### config.mk
export PLATFORM = asap7
export DESIGN_NAME = core_control_fsm_flat
export DESIGN_NICKNAME = d
export VERILOG_FILES = /design/src/rtl/core_control_fsm_if.sv /design/src/rtl/core_control_fsm.sv /design/src/flat_wrapper.sv
export SDC_FILE = /design/constraint.sdc
export NUM_CORES = 1
export LEC_CHECK = 0
export BUFFER_PORTS_ARGS = -buffer_cell BUFx4_ASAP7_75t_R
export CAP_MARGIN = 15
export CORE_MARGIN = 1.5
export CORE_UTILIZATION = 50
export CORNER = TC
export DETAILED_ROUTE_END_ITERATION = 8
export PLACE_DENSITY = 0.72
export SYNTH_ARGS = -nofsm -noshare
export SYNTH_HDL_FRONTEND = slang
export SYNTH_SLANG_ARGS = --single-unit
### constraint.sdc
# times in ps, capacitances in fF
create_clock -name clk -period 345 [get_ports clk]
set_input_delay 34.5 -clock clk [delete_from_list [all_inputs] [get_ports clk]]
set_output_delay 34.5 -clock clk [all_outputs]
set_load 1 [all_outputs]
### src/rtl/core_control_fsm_if.sv
// core_control_fsm_if
//   Control bundle between the multicycle control sequencer and the
//   decoder / memory / datapath side.
//   master : the sequencer (reads status, drives enables/selects)
//   slave  : decoder, memory and datapath (drive status, read enables)
//   Status : opcode, invalid_inst, ialign, mem_complete_read,
//            mem_complete_write, mem_malign
//   Control: write_pc, write_ir, write_rd, mem_read, mem_write, addr_sel,
//            rd_sel, alu_insel1, alu_insel2, trap, trap_cause, state
//   CORE_CONTROL_DEBUG_HALT_EN adds halt_req, resume_req (status side) and
//   halted (control side).
interface core_control_fsm_if #(
  parameter int OPCODE_WIDTH = 7
);
  logic [OPCODE_WIDTH-1:0] opcode;
  logic                    invalid_inst;
  logic                    ialign;
  logic                    mem_complete_read;
  logic                    mem_complete_write;
  logic                    mem_malign;
  logic                    write_pc;
  logic                    write_ir;
  logic                    write_rd;
  logic                    mem_read;
  logic                    mem_write;
  logic                    addr_sel;
  logic                    rd_sel;
  logic [1:0]              alu_insel1;
  logic [1:0]              alu_insel2;
  logic                    trap;
  logic [1:0]              trap_cause;
  logic [2:0]              state;
`ifdef CORE_CONTROL_DEBUG_HALT_EN
  logic                    halt_req;
  logic                    resume_req;
  logic                    halted;

  modport master (
    input  opcode, invalid_inst, ialign, mem_complete_read,
           mem_complete_write, mem_malign, halt_req, resume_req,
    output write_pc, write_ir, write_rd, mem_read, mem_write, addr_sel,
           rd_sel, alu_insel1, alu_insel2, trap, trap_cause, state, halted
  );
  modport slave (
    output opcode, invalid_inst, ialign, mem_complete_read,
           mem_complete_write, mem_malign, halt_req, resume_req,
    input  write_pc, write_ir, write_rd, mem_read, mem_write, addr_sel,
           rd_sel, alu_insel1, alu_insel2, trap, trap_cause, state, halted
  );
`else
  modport master (
    input  opcode, invalid_inst, ialign, mem_complete_read,
           mem_complete_write, mem_malign,
    output write_pc, write_ir, write_rd, mem_read, mem_write, addr_sel,
           rd_sel, alu_insel1, alu_insel2, trap, trap_cause, state
  );
  modport slave (
    output opcode, invalid_inst, ialign, mem_complete_read,
           mem_complete_write, mem_malign,
    input  write_pc, write_ir, write_rd, mem_read, mem_write, addr_sel,
           rd_sel, alu_insel1, alu_insel2, trap, trap_cause, state
  );
`endif
endinterface

### src/rtl/core_control_fsm.sv
// core_control_fsm
//   Multicycle RV32I control sequencer. Steps FETCH/DECODE/EXEC/MEM/WB and
//   raises traps on illegal instructions, misaligned targets, misaligned
//   data accesses and bus timeouts. A watchdog bounds every wait on memory.
//   Ports:
//     clk   : core clock
//     rst_n : asynchronous active-low reset; request strobes drop at once
//     ctl   : core_control_fsm_if.master control/status bundle
//   Optional feature macro: CORE_CONTROL_DEBUG_HALT_EN adds debug halt and
//   resume at instruction boundaries (HALT state, halt_req/resume_req/halted).
//
//   state  | meaning
//   FETCH  | read instruction at PC, latch IR on completion
//   DECODE | decoder settles, illegal instruction check
//   EXEC   | ALU op / PC update, or address setup for LOAD/STORE
//   MEM    | data access at ALU address, request held until complete
//   WB     | write load data to rd, advance PC
//   TRAP   | one-cycle trap pulse, PC loads trap vector
//   HALT   | debug halt between instructions (debug builds only)
module core_control_fsm #(
  parameter int OPCODE_WIDTH  = 7,
  parameter int TIMEOUT_WIDTH = 8,
  parameter int MEM_TIMEOUT   = 255
) (
  input logic               clk,
  input logic               rst_n,
  core_control_fsm_if.master ctl
);

  typedef enum logic [2:0] {
    S_FETCH  = 3'd0,
    S_DECODE = 3'd1,
    S_EXEC   = 3'd2,
    S_MEM    = 3'd3,
    S_WB     = 3'd4,
    S_TRAP   = 3'd5,
    S_HALT   = 3'd6
  } state_t;

  localparam logic [OPCODE_WIDTH-1:0] OPC_LOAD   = OPCODE_WIDTH'(7'b0000011);
  localparam logic [OPCODE_WIDTH-1:0] OPC_MISC   = OPCODE_WIDTH'(7'b0001111);
  localparam logic [OPCODE_WIDTH-1:0] OPC_OPIMM  = OPCODE_WIDTH'(7'b0010011);
  localparam logic [OPCODE_WIDTH-1:0] OPC_AUIPC  = OPCODE_WIDTH'(7'b0010111);
  localparam logic [OPCODE_WIDTH-1:0] OPC_STORE  = OPCODE_WIDTH'(7'b0100011);
  localparam logic [OPCODE_WIDTH-1:0] OPC_OP     = OPCODE_WIDTH'(7'b0110011);
  localparam logic [OPCODE_WIDTH-1:0] OPC_LUI    = OPCODE_WIDTH'(7'b0110111);
  localparam logic [OPCODE_WIDTH-1:0] OPC_BRANCH = OPCODE_WIDTH'(7'b1100011);
  localparam logic [OPCODE_WIDTH-1:0] OPC_JALR   = OPCODE_WIDTH'(7'b1100111);
  localparam logic [OPCODE_WIDTH-1:0] OPC_JAL    = OPCODE_WIDTH'(7'b1101111);
  localparam logic [OPCODE_WIDTH-1:0] OPC_SYSTEM = OPCODE_WIDTH'(7'b1110011);

  // Counter value seen during the last permitted wait cycle.
  localparam logic [TIMEOUT_WIDTH-1:0] WD_LAST =
    TIMEOUT_WIDTH'((MEM_TIMEOUT > 0) ? MEM_TIMEOUT - 1 : 0);

  state_t                   state_q, state_d, fetch_tgt;
  logic [1:0]               cause_q, cause_d;
  logic [TIMEOUT_WIDTH-1:0] wd_q, wd_d;
  logic                     wd_expired;
  logic                     is_load, is_store;

  assign is_load    = (ctl.opcode == OPC_LOAD);
  assign is_store   = (ctl.opcode == OPC_STORE);
  assign wd_expired = (MEM_TIMEOUT != 0) && (wd_q == WD_LAST);

`ifdef CORE_CONTROL_DEBUG_HALT_EN
  // Set during reset so that reset exit also counts as entering FETCH.
  logic boot_q;

  always_ff @(posedge clk or negedge rst_n) begin
    if (!rst_n) boot_q <= 1'b1;
    else        boot_q <= 1'b0;
  end

  assign fetch_tgt = ctl.halt_req ? S_HALT : S_FETCH;
`else
  assign fetch_tgt = S_FETCH;
`endif

  always_ff @(posedge clk or negedge rst_n) begin
    if (!rst_n) begin
      state_q <= S_FETCH;
      cause_q <= 2'd0;
      wd_q    <= '0;
    end else begin
      state_q <= state_d;
      cause_q <= cause_d;
      wd_q    <= wd_d;
    end
  end

  always_comb begin
    state_d        = state_q;
    cause_d        = cause_q;
    ctl.write_pc   = 1'b0;
    ctl.write_ir   = 1'b0;
    ctl.write_rd   = 1'b0;
    ctl.mem_read   = 1'b0;
    ctl.mem_write  = 1'b0;
    ctl.addr_sel   = 1'b0;
    ctl.rd_sel     = 1'b0;
    ctl.alu_insel1 = 2'd0;
    ctl.alu_insel2 = 2'd0;
    ctl.trap       = 1'b0;
`ifdef CORE_CONTROL_DEBUG_HALT_EN
    ctl.halted     = 1'b0;
`endif

    case (state_q)
      S_FETCH: begin
`ifdef CORE_CONTROL_DEBUG_HALT_EN
        if (boot_q && ctl.halt_req) begin
          state_d = S_HALT;
        end else
`endif
        begin
          ctl.mem_read = 1'b1;
          if (ctl.mem_malign) begin
            state_d = S_TRAP;
            cause_d = 2'd1;
          end else if (ctl.mem_complete_read) begin
            ctl.write_ir = 1'b1;
            state_d      = S_DECODE;
          end else if (wd_expired) begin
            state_d = S_TRAP;
            cause_d = 2'd3;
          end
        end
      end

      S_DECODE: begin
        if (ctl.invalid_inst) begin
          state_d = S_TRAP;
          cause_d = 2'd0;
        end else begin
          state_d = S_EXEC;
        end
      end

      S_EXEC: begin
        case (ctl.opcode)
          OPC_OP, OPC_OPIMM: begin
            ctl.alu_insel2 = (ctl.opcode == OPC_OPIMM) ? 2'd1 : 2'd0;
            ctl.write_rd   = 1'b1;
            ctl.write_pc   = 1'b1;
            state_d        = fetch_tgt;
          end
          OPC_LUI, OPC_AUIPC: begin
            ctl.alu_insel1 = (ctl.opcode == OPC_LUI) ? 2'd2 : 2'd1;
            ctl.alu_insel2 = 2'd1;
            ctl.write_rd   = 1'b1;
            ctl.write_pc   = 1'b1;
            state_d        = fetch_tgt;
          end
          OPC_JAL, OPC_JALR: begin
            ctl.alu_insel1 = 2'd1;
            ctl.alu_insel2 = 2'd2;
            if (ctl.ialign) begin
              state_d = S_TRAP;
              cause_d = 2'd1;
            end else begin
              ctl.write_rd = 1'b1;
              ctl.write_pc = 1'b1;
              state_d      = fetch_tgt;
            end
          end
          OPC_BRANCH: begin
            if (ctl.ialign) begin
              state_d = S_TRAP;
              cause_d = 2'd1;
            end else begin
              ctl.write_pc = 1'b1;
              state_d      = fetch_tgt;
            end
          end
          OPC_MISC, OPC_SYSTEM: begin
            ctl.write_pc = 1'b1;
            state_d      = fetch_tgt;
          end
          OPC_LOAD, OPC_STORE: begin
            state_d = S_MEM;
          end
          // Opcodes the decoder let through but we cannot sequence.
          default: begin
            state_d = S_TRAP;
            cause_d = 2'd0;
          end
        endcase
      end

      S_MEM: begin
        ctl.addr_sel   = 1'b1;
        ctl.alu_insel2 = 2'd1;
        ctl.mem_read   = is_load;
        ctl.mem_write  = is_store;
        if (ctl.mem_malign) begin
          state_d = S_TRAP;
          cause_d = 2'd2;
        end else if (is_load && ctl.mem_complete_read) begin
          state_d = S_WB;
        end else if (is_store && ctl.mem_complete_write) begin
          ctl.write_pc = 1'b1;
          state_d      = fetch_tgt;
        end else if (wd_expired) begin
          state_d = S_TRAP;
          cause_d = 2'd3;
        end
      end

      S_WB: begin
        ctl.write_rd = 1'b1;
        ctl.rd_sel   = 1'b1;
        ctl.write_pc = 1'b1;
        state_d      = fetch_tgt;
      end

      S_TRAP: begin
        ctl.trap     = 1'b1;
        ctl.write_pc = 1'b1;
        state_d      = fetch_tgt;
      end

      S_HALT: begin
`ifdef CORE_CONTROL_DEBUG_HALT_EN
        ctl.halted = 1'b1;
        if (ctl.resume_req) state_d = S_FETCH;
`else
        state_d = S_FETCH;
`endif
      end

      default: state_d = S_FETCH;
    endcase

    // Strobes must fall the moment reset asserts, not at the next edge.
    if (!rst_n) begin
      ctl.write_pc   = 1'b0;
      ctl.write_ir   = 1'b0;
      ctl.write_rd   = 1'b0;
      ctl.mem_read   = 1'b0;
      ctl.mem_write  = 1'b0;
      ctl.addr_sel   = 1'b0;
      ctl.rd_sel     = 1'b0;
      ctl.alu_insel1 = 2'd0;
      ctl.alu_insel2 = 2'd0;
      ctl.trap       = 1'b0;
`ifdef CORE_CONTROL_DEBUG_HALT_EN
      ctl.halted     = 1'b0;
`endif
    end
  end

  // Counts consecutive wait cycles; any state change restarts it.
  always_comb begin
    wd_d = '0;
    if ((state_q == S_FETCH || state_q == S_MEM) && state_d == state_q)
      wd_d = wd_q + TIMEOUT_WIDTH'(1);
  end

  assign ctl.trap_cause = cause_q;
  assign ctl.state      = state_q;

endmodule

### src/flat_wrapper.sv
// flat-port wrapper written by rule: the top's interface ports become plain ports
module core_control_fsm_flat 
#(
  parameter int OPCODE_WIDTH  = 7,
  parameter int TIMEOUT_WIDTH = 8,
  parameter int MEM_TIMEOUT   = 255
)
  (clk, rst_n, ctl_opcode, ctl_invalid_inst, ctl_ialign, ctl_mem_complete_read, ctl_mem_complete_write, ctl_mem_malign, ctl_write_pc, ctl_write_ir, ctl_write_rd, ctl_mem_read, ctl_mem_write, ctl_addr_sel, ctl_rd_sel, ctl_alu_insel1, ctl_alu_insel2, ctl_trap, ctl_trap_cause, ctl_state);
  core_control_fsm_if #(.OPCODE_WIDTH(OPCODE_WIDTH)) ctl_i ();
  input logic clk;
  input logic rst_n;
  input wire logic [$bits(ctl_i.opcode)-1:0] ctl_opcode;
  input wire logic [$bits(ctl_i.invalid_inst)-1:0] ctl_invalid_inst;
  input wire logic [$bits(ctl_i.ialign)-1:0] ctl_ialign;
  input wire logic [$bits(ctl_i.mem_complete_read)-1:0] ctl_mem_complete_read;
  input wire logic [$bits(ctl_i.mem_complete_write)-1:0] ctl_mem_complete_write;
  input wire logic [$bits(ctl_i.mem_malign)-1:0] ctl_mem_malign;
  output wire logic [$bits(ctl_i.write_pc)-1:0] ctl_write_pc;
  output wire logic [$bits(ctl_i.write_ir)-1:0] ctl_write_ir;
  output wire logic [$bits(ctl_i.write_rd)-1:0] ctl_write_rd;
  output wire logic [$bits(ctl_i.mem_read)-1:0] ctl_mem_read;
  output wire logic [$bits(ctl_i.mem_write)-1:0] ctl_mem_write;
  output wire logic [$bits(ctl_i.addr_sel)-1:0] ctl_addr_sel;
  output wire logic [$bits(ctl_i.rd_sel)-1:0] ctl_rd_sel;
  output wire logic [$bits(ctl_i.alu_insel1)-1:0] ctl_alu_insel1;
  output wire logic [$bits(ctl_i.alu_insel2)-1:0] ctl_alu_insel2;
  output wire logic [$bits(ctl_i.trap)-1:0] ctl_trap;
  output wire logic [$bits(ctl_i.trap_cause)-1:0] ctl_trap_cause;
  output wire logic [$bits(ctl_i.state)-1:0] ctl_state;
  assign ctl_i.opcode = ctl_opcode;
  assign ctl_i.invalid_inst = ctl_invalid_inst;
  assign ctl_i.ialign = ctl_ialign;
  assign ctl_i.mem_complete_read = ctl_mem_complete_read;
  assign ctl_i.mem_complete_write = ctl_mem_complete_write;
  assign ctl_i.mem_malign = ctl_mem_malign;
  assign ctl_write_pc = ctl_i.write_pc;
  assign ctl_write_ir = ctl_i.write_ir;
  assign ctl_write_rd = ctl_i.write_rd;
  assign ctl_mem_read = ctl_i.mem_read;
  assign ctl_mem_write = ctl_i.mem_write;
  assign ctl_addr_sel = ctl_i.addr_sel;
  assign ctl_rd_sel = ctl_i.rd_sel;
  assign ctl_alu_insel1 = ctl_i.alu_insel1;
  assign ctl_alu_insel2 = ctl_i.alu_insel2;
  assign ctl_trap = ctl_i.trap;
  assign ctl_trap_cause = ctl_i.trap_cause;
  assign ctl_state = ctl_i.state;
  core_control_fsm #(.OPCODE_WIDTH(OPCODE_WIDTH), .TIMEOUT_WIDTH(TIMEOUT_WIDTH), .MEM_TIMEOUT(MEM_TIMEOUT)) u_core (.clk(clk), .rst_n(rst_n), .ctl(ctl_i));
endmodule
==> summary.txt, run 1 <==
Finish
  – Commonest non-fill, non-tap cells in the layout: BUFx4, INVx1, DFFASRHQNx1, TIEHIx1, AND2x2
  – Layout area overhead: 31.4%
  – N_diodes: 0
  – Fillers: 212
  – Layout cell share with drive strength beyond 1: around two fifths
  – Finished Core Util: between 60% and 70%
  – Nets@finish: 204
  – Commonest non-fill, non-tap cell in the layout: BUFx4

Setup path
  – Sum of buffers and inverters on the critical path: 1
  – CP max stage delay: 90 ps
  – Crit-path max FO: 10
  – Worst EP arrival: 301 ps
  – WS Path Type: flip-flop to output port
  – CP top delay family: simple AND/OR/NAND/NOR gates
  – CP max-delay cell: DFFASRHQNx1
  – Crit path required time: 311 ps
  – CP dominant cell by count: AND2x2
  – Worst Setup Start Kind: flip-flop
  – Endpoint class of the critical path: output port
  – Critical Path, Cell by Cell: AND2x2, AND2x2, AND4x1, OR2x2, AO21x1, BUFx4

Detailed routing
  – Via density: 6.71
  – Via count: roughly 1.5k
  – ANT nets after route: 0
  – WL/cell: 1.74 µm
  – First DRT Iteration DRCs: 43
  – Total Wirelength: 401 µm
  – M2 wire length: between 100 and 150 µm
  – M3 wire length: 204 µm
  – Highest Signal Layer: M5
  – Drt pass-1 iters: 2
  – M4 wire len: approximately 34 µm
  – Drt drc: 0

Yosys
  – Post-synth top area cell: DFFASRHQNx1
  – Ys Warns: 1
  – Mapped Area: between 15 and 20 µm²
  – Synth top area cells: DFFASRHQNx1, AND2x2, AND3x1, INVx1, NAND2x1
  – Synth Area per Inst: 0.121 µm²
  – Number of synthesized register bits: 13
  – Synth async-reset ratio: 100%
  – Post-synth top area share: 28.9%
  – Synth Instances: around 140
  – Post-synth top flop: DFFASRHQNx1
  – Yosys cell types: 27
  – Seq/Total Area, Yosys: 28.9%

Timing
  – Final period utilization: 97.1%
  – RSZ-0062 raised after global routing: no
  – Measured slew at the worst slew-check pin: 79.1 ps
  – Final min period: 335 ps
  – Slew margin rel.: 75.3%
  – Fmax achieved: 2.98 GHz
  – Slew Viols, Final: 0
  – Clock Skew: around 2.8 ps
  – Final setup viols: 0
  – Setup TNS: 0 ps
  – Final Hold Viols: 0

GRT
  – First-pass GRT wire length: ~660 µm
  – Vias in the first global route: 1,454
  – Gr ovfl total: 0
  – Pin count of the biggest net entering global routing: 22
  – Total GRT Usage: 6.40%

Pwr
  – Overall power: 251 µW
  – PD cells: 11,200 mW/mm²
  – Worst IR Drop VDD: 7.40 mV
  – Static Leak: 18.1 nW

Clock network
  – TritonCTS Sinks: 13
  – CTS max path bufs: 2
  – # resized after CTS: 0
  – CTS tree: built
  – Later-pin clock latency in the skew report: 41 ps
  – Root buffer cell: BUFx2
  – Clk slew on worst S/H paths: 23 ps
  – H-tree levels: 1
  – Number of buffers created by CTS: 3

Placed design
  – DP HPWL: 324 µm
  – IO Port Bufs: 30
  – Final Wtd Congestion: roughly 0.52

Die
  – Cell Rows: 21
  – Die ar.: 78.1 µm²
  – Initial Utilization: a little over half
  – Ports: 31
  – Core Area: 32.8 µm²
  – Die width: 8.84 µm
  – Die Height: roughly 9 µm

Outcome
  – Status: complete, no violations

Min path
  – Hold Path Class: input port to asynchronous set/reset pin

Job
  – Number of max-cap violations: 0
## worst paths after layout
kind,slack (ps),cells past startpoint,endpoint,startpoint
hold / removal,9,2,u_core.ctl.state[2],rst_n
hold reg to reg,60,1,u_core.ctl.trap_cause[1],u_core.ctl.trap_cause[1]
setup reg to reg,19,6,u_core.wd_q[4],u_core.wd_q[1]
max in group asynchronous,316,2,u_core.ctl.trap_cause[0],rst_n
min in group clk,31,3,u_core.ctl.state[2],ctl_mem_complete_read
setup / recovery,10,6,ctl_write_rd,u_core.ctl.state[2]
## layer usage
metal | track usage, % | vias up
M6 | 0 | 0
M1 | - | 589
M4 | 2.22 | 21
M3 | 13.2 | 95
M2 | 13.7 | 844
M7 | 0 | -
M5 | 1.90 | 0
## timing repair
item                                   in CTS  in global routing
setup endpoints to repair                   1                  0
endpoints found under the hold margin      13                  0
hold buffers                                1                  0
setup buffers                               2                  0
## power by group
part	leakage, nW	internal (mW)	switching, mW
Clock	0.273	0.0118	0.0137
Combinational	15.8	0.0866	0.0783
Sequential	1.97	0.0464	0.0146
## area by class of cell
cell class	count	area [µm²]	area share, %
tie	13	0.569	2.54
tap	42	1.22	5.47
multi-input combinational	103	10.8	48.4
timing repair buffer	38	3.75	16.7
clock buffer	4	0.292	1.30
sequential	13	4.93	22.0
inverter	18	0.787	3.52
## synthesized netlist by cell type, types with 2 or more instances
cell	number
INVx1	18
DFFASRHQNx1	13
AND2x2	12
AND3x1	9
NAND2x1	9
NOR2x1	7
OA21x2	7
AO21x1	6
AO32x1	6
BUFx2	6
AND4x1	5
OR4x1	5
AOI21x1	4
AOI22x1	4
OAI21x1	4
OR2x2	4
OR3x1	4
XOR2x2	4
OA211x2	3
OR5x1	3
NOR3x1	2
## state kept, by name, summed over array words and instances, names as in the netlist
signal,cells
u_core.ctl.trap_cause,2
u_core.ctl.state,3
u_core.wd_q,8
## cell families after synthesis
| logic type | after synthesis | share of synthesized area [%] |
|---|---|---|
| AOI/OAI and AO/OA | 38 | 26.2 |
| xor gates and xnor gates | 4 | 3.76 |
| buffers and inverters | 24 | 7.19 |
| DFF | 13 | 28.9 |
| other | 1 | 0.257 |
| and+or+nand+nor | 61 | 33.7 |
## per-stage QoR
stage	cells	hold slack (ps)	area [µm²]	setup slack, ps
2_1_floorplan	153	13.3	17.6	36.3
3_3_place_gp	224	43.9	21.9	26.9
3_5_place_dp	224	44.1	21.9	22.4
4_1_cts	231	9.65	22.4	10.7
5_1_grt	231	7.08	22.4	1.81
6_report	231	9.10	22.4	9.98
No activity file was read; power rests on OpenSTA's default activity.
==> run 2, diff against run 1 <==
- CELL_PAD_IN_SITES_DETAIL_PLACEMENT: not set -> 0
- CELL_PAD_IN_SITES_GLOBAL_PLACEMENT: not set -> 1
- CORE_UTILIZATION: 50 -> 42
- PLACE_DENSITY: 0.72 -> 0.78
==> run 2 against run 1 <==
Cell area up 1.4%. Wire length decreased by 0.25%. Utilization decreased by 10 points. Global-route usage fell by 0.77 points. Power rose by 5.4%. Non-clock buffer count unchanged. Largest power group unchanged. Count of clock-buffer cells in the layout unchanged. First-iteration DRC count is 37% lower. Flip-flop and latch count stayed put. Register-to-register slack worse by 7 ps.
==> summary.txt, run 2 (synthesized netlist as in run 1, its figures left out) <==
Setup path
  – Critical R2R Launch: u_core.wd_q[1]
  – Worst EP arrival: 370 ps
  – Worst Setup Start Kind: flip-flop
  – R2R Path End: u_core.wd_q[4]
  – Crit path required time: 382 ps
  – Worst reg2reg setup slack: 12 ps
  – Endpoint class of the critical path: flip-flop
  – Worst Reg-to-Reg Cells: 6
  – WS Path Type: flip-flop to flip-flop
  – Crit-path max FO: 8

GRT
  – Vias in the first global route: approximately 1.4k
  – Pin count of the biggest net entering global routing: 22
  – First-pass GRT wire length: between 600 and 700 µm
  – Total GRT Usage: about 5.6%
  – Gr ovfl total: 0

Timing
  – Final setup viols: 0
  – Final min period: 333 ps
  – RSZ-0062 raised after global routing: no
  – Fmax achieved: 3.00 GHz
  – Slew margin rel.: approximately three quarters
  – Setup TNS: 0 ps
  – Clock Skew: 3.76 ps
  – Final period utilization: 96.5%
  – Measured slew at the worst slew-check pin: 74.6 ps
  – Final Hold Viols: 0
  – Slew Viols, Final: 0

Finish
  – Max FFs per register: 8
  – Finished Core Util: 57.9%
  – Layout cell share with drive strength beyond 1: about two fifths
  – Layout area overhead: 33.2%
  – N_diodes: 0
  – Commonest non-fill, non-tap cells in the layout: BUFx4, INVx1, DFFASRHQNx1, TIEHIx1, AND2x2
  – Largest reg by FF count: u_core.wd_q
  – Commonest non-fill, non-tap cell in the layout: BUFx4
  – Nets@finish: 204

Die
  – Die width: ~9.4 µm
  – Initial Utilization: approximately 43%
  – Ports: 31
  – Core Area: 39.2 µm²
  – Die ar.: 87.8 µm²
  – Cell Rows: 23
  – Die Height: ~9.4 µm

Job
  – Number of max-cap violations: 0

Clock network
  – CTS max path bufs: 2
  – H-tree levels: 1
  – CTS tree: built
  – TritonCTS Sinks: 13
  – Root buffer cell: BUFx2
  – Clk slew on worst S/H paths: 26 ps
  – Number of buffers created by CTS: 3
  – Later-pin clock latency in the skew report: between 40 and 50 ps

Detailed routing
  – Drt pass-1 iters: 4
  – Drt drc: 0
  – ANT nets after route: 0
  – Via density: 6.52
  – Via count: around 1.5k
  – First DRT Iteration DRCs: 27
  – WL/cell: 1.70 µm
  – Total Wirelength: 400 µm

Pwr
  – Overall power: 265 µW
  – PD cells: about 12,000 mW/mm²
  – Static Leak: 18.4 nW
  – Worst IR Drop VDD: 3.42 mV

Min path
  – Hold Path Class: input port to asynchronous set/reset pin

Placed design
  – DP HPWL: roughly 320 µm
  – IO Port Bufs: 30
  – Final Wtd Congestion: 0.500

Outcome
  – Status: complete, no violations
-- run 2: through the flow --
step | instance area, µm² | worst slack [ps] | hold slack [ps] | instances
after detailed placement | 21.9 | 19.5 | 44.5 | 227
after floorplan | 17.6 | 36.3 | 13.3 | 153
after CTS | 22.4 | 6.86 | 8.77 | 232
final | 22.7 | 11.9 | 8.55 | 235
after global placement | 21.9 | 25.6 | 44.4 | 227
after global routing | 22.7 | 3.58 | 6.76 | 235
-- run 2: worst max-delay path, cell delays in order (launching register included) --
cell and delay, ps:
DFFASRHQNx1 76, OR4x1 54, OR5x1 69, AND3x1 29, AO32x1 32, AND4x2 26, OA211x2 39
-- run 2: worst max path at each step --
| stage | cells after the start | end | from | slack [ps] |
|---|---|---|---|---|
| after global placement | 6 | u_core.wd_q[4] | u_core.wd_q[1] | 26 |
| final | 6 | u_core.wd_q[4] | u_core.wd_q[1] | 12 |
| after CTS | 6 | ctl_write_rd | u_core.ctl.state[1] | 7 |
| after global routing | 6 | ctl_write_rd | u_core.ctl.state[0] | 4 |
| after detailed placement | 6 | u_core.wd_q[4] | u_core.wd_q[1] | 20 |
| after floorplan | 6 | u_core.wd_q[4] | u_core.wd_q[1] | 36 |
-- run 2: report_power, final --
group | leakage (nW) | switching (mW) | internal, mW
clock | 0.512 | 0.0150 | 0.0210
combinational | 15.9 | 0.0831 | 0.0892
sequential | 1.97 | 0.0105 | 0.0463
-- run 2: final cells by class --
class / count / area [µm²]
multi-input cells: 103 / 10.8
flip-flops and latches: 13 / 4.93
inverters: 18 / 0.787
repair buffers: 38 / 3.81
tie cells: 13 / 0.569
well taps: 46 / 1.34
fillers: 236 / 16.5
clock buffers: 4 / 0.423
-- run 2: routing by layer --
layer	up-vias	wire length, µm	global-route usage [%]
M7	-	0	0
M6	0	0	0
M5	0	15	1.35
M4	23	36	2.52
M3	94	197	10.8
M2	826	152	12.8
M1	589	-	-
-- run 2: timing repair --
| action | CTS | global route |
|---|---|---|
| setup buffers | 0 | 3 |
| resized for setup | 0 | 0 |
| endpoints found under the setup margin | 0 | 1 |
| hold endpoints to repair | 13 | 0 |
| hold buffers | 1 | 0 |
==> run 3, diff against run 2 <==
- CELL_PAD_IN_SITES_DETAIL_PLACEMENT: 0 -> 2
- CELL_PAD_IN_SITES_GLOBAL_PLACEMENT: 1 -> 2
- CORE_UTILIZATION: 42 -> 34
- PLACE_DENSITY: 0.78 -> 0.77
==> run 3 against run 2 <==
Fmax is 0.52% lower. Sequential share of layout area is 0.083 points lower. Non-clock buffer count is 1 lower. Sequential power is 3.9% lower. Critical path depth stayed put. Flip-flop and latch count stayed put. Register-to-register slack worse by 2 ps. Worst setup slack worse by 1.7 ps. Die area is 16% higher. Clock skew is 0.38 ps higher. Cell area is 0.39% higher. Clock power is 1% higher. Critical endpoint unchanged.
==> summary.txt, run 3 (synthesized netlist as in run 1, its figures left out) <==
GRT
  – Total GRT Usage: under 10%
  – Pin count of the biggest net entering global routing: 22
  – Vias in the first global route: 1,548
  – Gr ovfl total: 0
  – First-pass GRT wire length: ~810 µm

Detailed routing
  – WL/cell: between 2 and 2.5 µm
  – Via density: about 6.7
  – Drt pass-1 iters: 2
  – ANT nets after route: 0
  – Drt drc: 0
  – Total Wirelength: 506 µm
  – First DRT Iteration DRCs: 19
  – Via count: 1,595

Finish
  – Layout cell share with drive strength beyond 1: between 30% and 40%
  – Nets@finish: 203
  – Finished Core Util: between 40% and 50%
  – Commonest non-fill, non-tap cells in the layout: BUFx4, INVx1, DFFASRHQNx1, TIEHIx1, AND2x2
  – Commonest non-fill, non-tap cell in the layout: BUFx4
  – Footprint of the multi-input gates: between 10 and 15 µm²
  – Fillers: 354
  – Storage element area: roughly 4.9 µm²
  – Max FFs per register: 8
  – N_diodes: 0
  – Layout area overhead: 33.7%
  – Largest reg by FF count: u_core.wd_q

Setup path
  – Worst EP arrival: around 370 ps
  – Crit path required time: roughly 380 ps
  – Worst reg2reg setup slack: around 10 ps
  – Endpoint class of the critical path: flip-flop
  – R2R Path End: u_core.wd_q[4]
  – Critical R2R Launch: u_core.wd_q[1]
  – Worst Setup Start Kind: flip-flop
  – WS Path Type: flip-flop to flip-flop
  – Crit-path max FO: 8
  – Worst Reg-to-Reg Cells: 6

Clock network
  – CTS tree: built
  – TritonCTS Sinks: 13
  – Clk slew on worst S/H paths: 27 ps
  – Root buffer cell: BUFx2
  – H-tree levels: 1
  – CTS max path bufs: 2
  – Later-pin clock latency in the skew report: 43 ps
  – Number of buffers created by CTS: 3

Timing
  – Setup TNS: 0 ps
  – Measured slew at the worst slew-check pin: 69.6 ps
  – Final setup viols: 0
  – RSZ-0062 raised after global routing: no
  – Slew margin rel.: ~78%
  – Final min period: roughly 330 ps
  – Clock Skew: 4.14 ps
  – Slew Viols, Final: 0
  – Fmax achieved: roughly 3 GHz
  – Hold slack final: 7.13 ps
  – Final Hold Viols: 0
  – Final period utilization: 97.0%

Die
  – Core Area: 47.4 µm²
  – Die width: around 10 µm
  – Die Height: 10.1 µm
  – Ports: 31
  – Initial Utilization: 36.0%
  – Cell Rows: 25
  – Die ar.: 102 µm²

Min path
  – Hold Path Class: input port to asynchronous set/reset pin

Outcome
  – Status: complete, no violations

Placed design
  – IO Port Bufs: 30
  – Final Wtd Congestion: around 0.54
  – DP HPWL: slightly above 400 µm

Job
  – Number of max-cap violations: 0

Pwr
  – Overall power: roughly 270 µW
  – Static Leak: 18.3 nW
  – Worst IR Drop VDD: about 1.6 mV
  – PD cells: 11,900 mW/mm²
-- run 3: repair_timing --
item,4_1_cts,5_1_grt
gates resized for setup,0,0
setup endpoints to repair,2,1
hold buffers,1,0
pin swaps,0,1
hold endpoints to repair,13,0
setup buffers,1,1
-- run 3: cell type report --
| type | count | share of cell area [%] |
|---|---|---|
| Clock buffer | 4 | 1.86 |
| Inverter | 18 | 3.45 |
| Multi-Input combinational cell | 103 | 47.6 |
| Sequential cell | 13 | 21.6 |
| Tap cell | 50 | 6.40 |
| Tie cell | 13 | 2.50 |
| Timing Repair Buffer | 37 | 16.6 |
-- run 3: worst max-delay path: stages (launching register included) --
cell         delay [ps]
DFFASRHQNx1          78
OR4x1                55
OR5x1                69
AND3x1               29
AO32x1               32
AND4x2               26
OA211x2              39
-- run 3: through the flow --
step | cell area (µm²) | cells | worst slack [ps]
finish | 22.8 | 238 | 10.2
global route | 22.8 | 238 | 2.11
CTS | 22.6 | 237 | 5.33
detailed placement | 22.1 | 231 | 17.3
global placement | 22.1 | 231 | 26.1
floorplan | 17.6 | 153 | 36.3
-- run 3: power breakdown --
group	switching [mW]	internal [mW]	total (mW)
combinational	0.0900	0.0896	0.180
sequential	0.00831	0.0463	0.0546
clock	0.0155	0.0210	0.0365
-- run 3: worst max path at each step --
| stage | cells past startpoint | to | from | slack, ps |
|---|---|---|---|---|
| after global routing | 7 | ctl_write_rd | u_core.ctl.state[0] | 2 |
| after global placement | 6 | u_core.wd_q[4] | u_core.wd_q[1] | 26 |
| after CTS | 6 | ctl_write_rd | u_core.ctl.state[2] | 5 |
| after detailed placement | 6 | u_core.wd_q[4] | u_core.wd_q[1] | 17 |
| after floorplan | 6 | u_core.wd_q[4] | u_core.wd_q[1] | 36 |
| final | 6 | u_core.wd_q[4] | u_core.wd_q[1] | 10 |
-- run 3: metal layers --
metal	vias to the layer above	share of wire, %	wire, µm	global-route usage (%)
M7	-	0	0	0
M6	0	0	0	0
M1	587	-	-	-
M5	0	3.8	19	1.21
M3	74	51	259	13.3
M4	22	5.7	29	2.14
M2	912	39	197	13.6
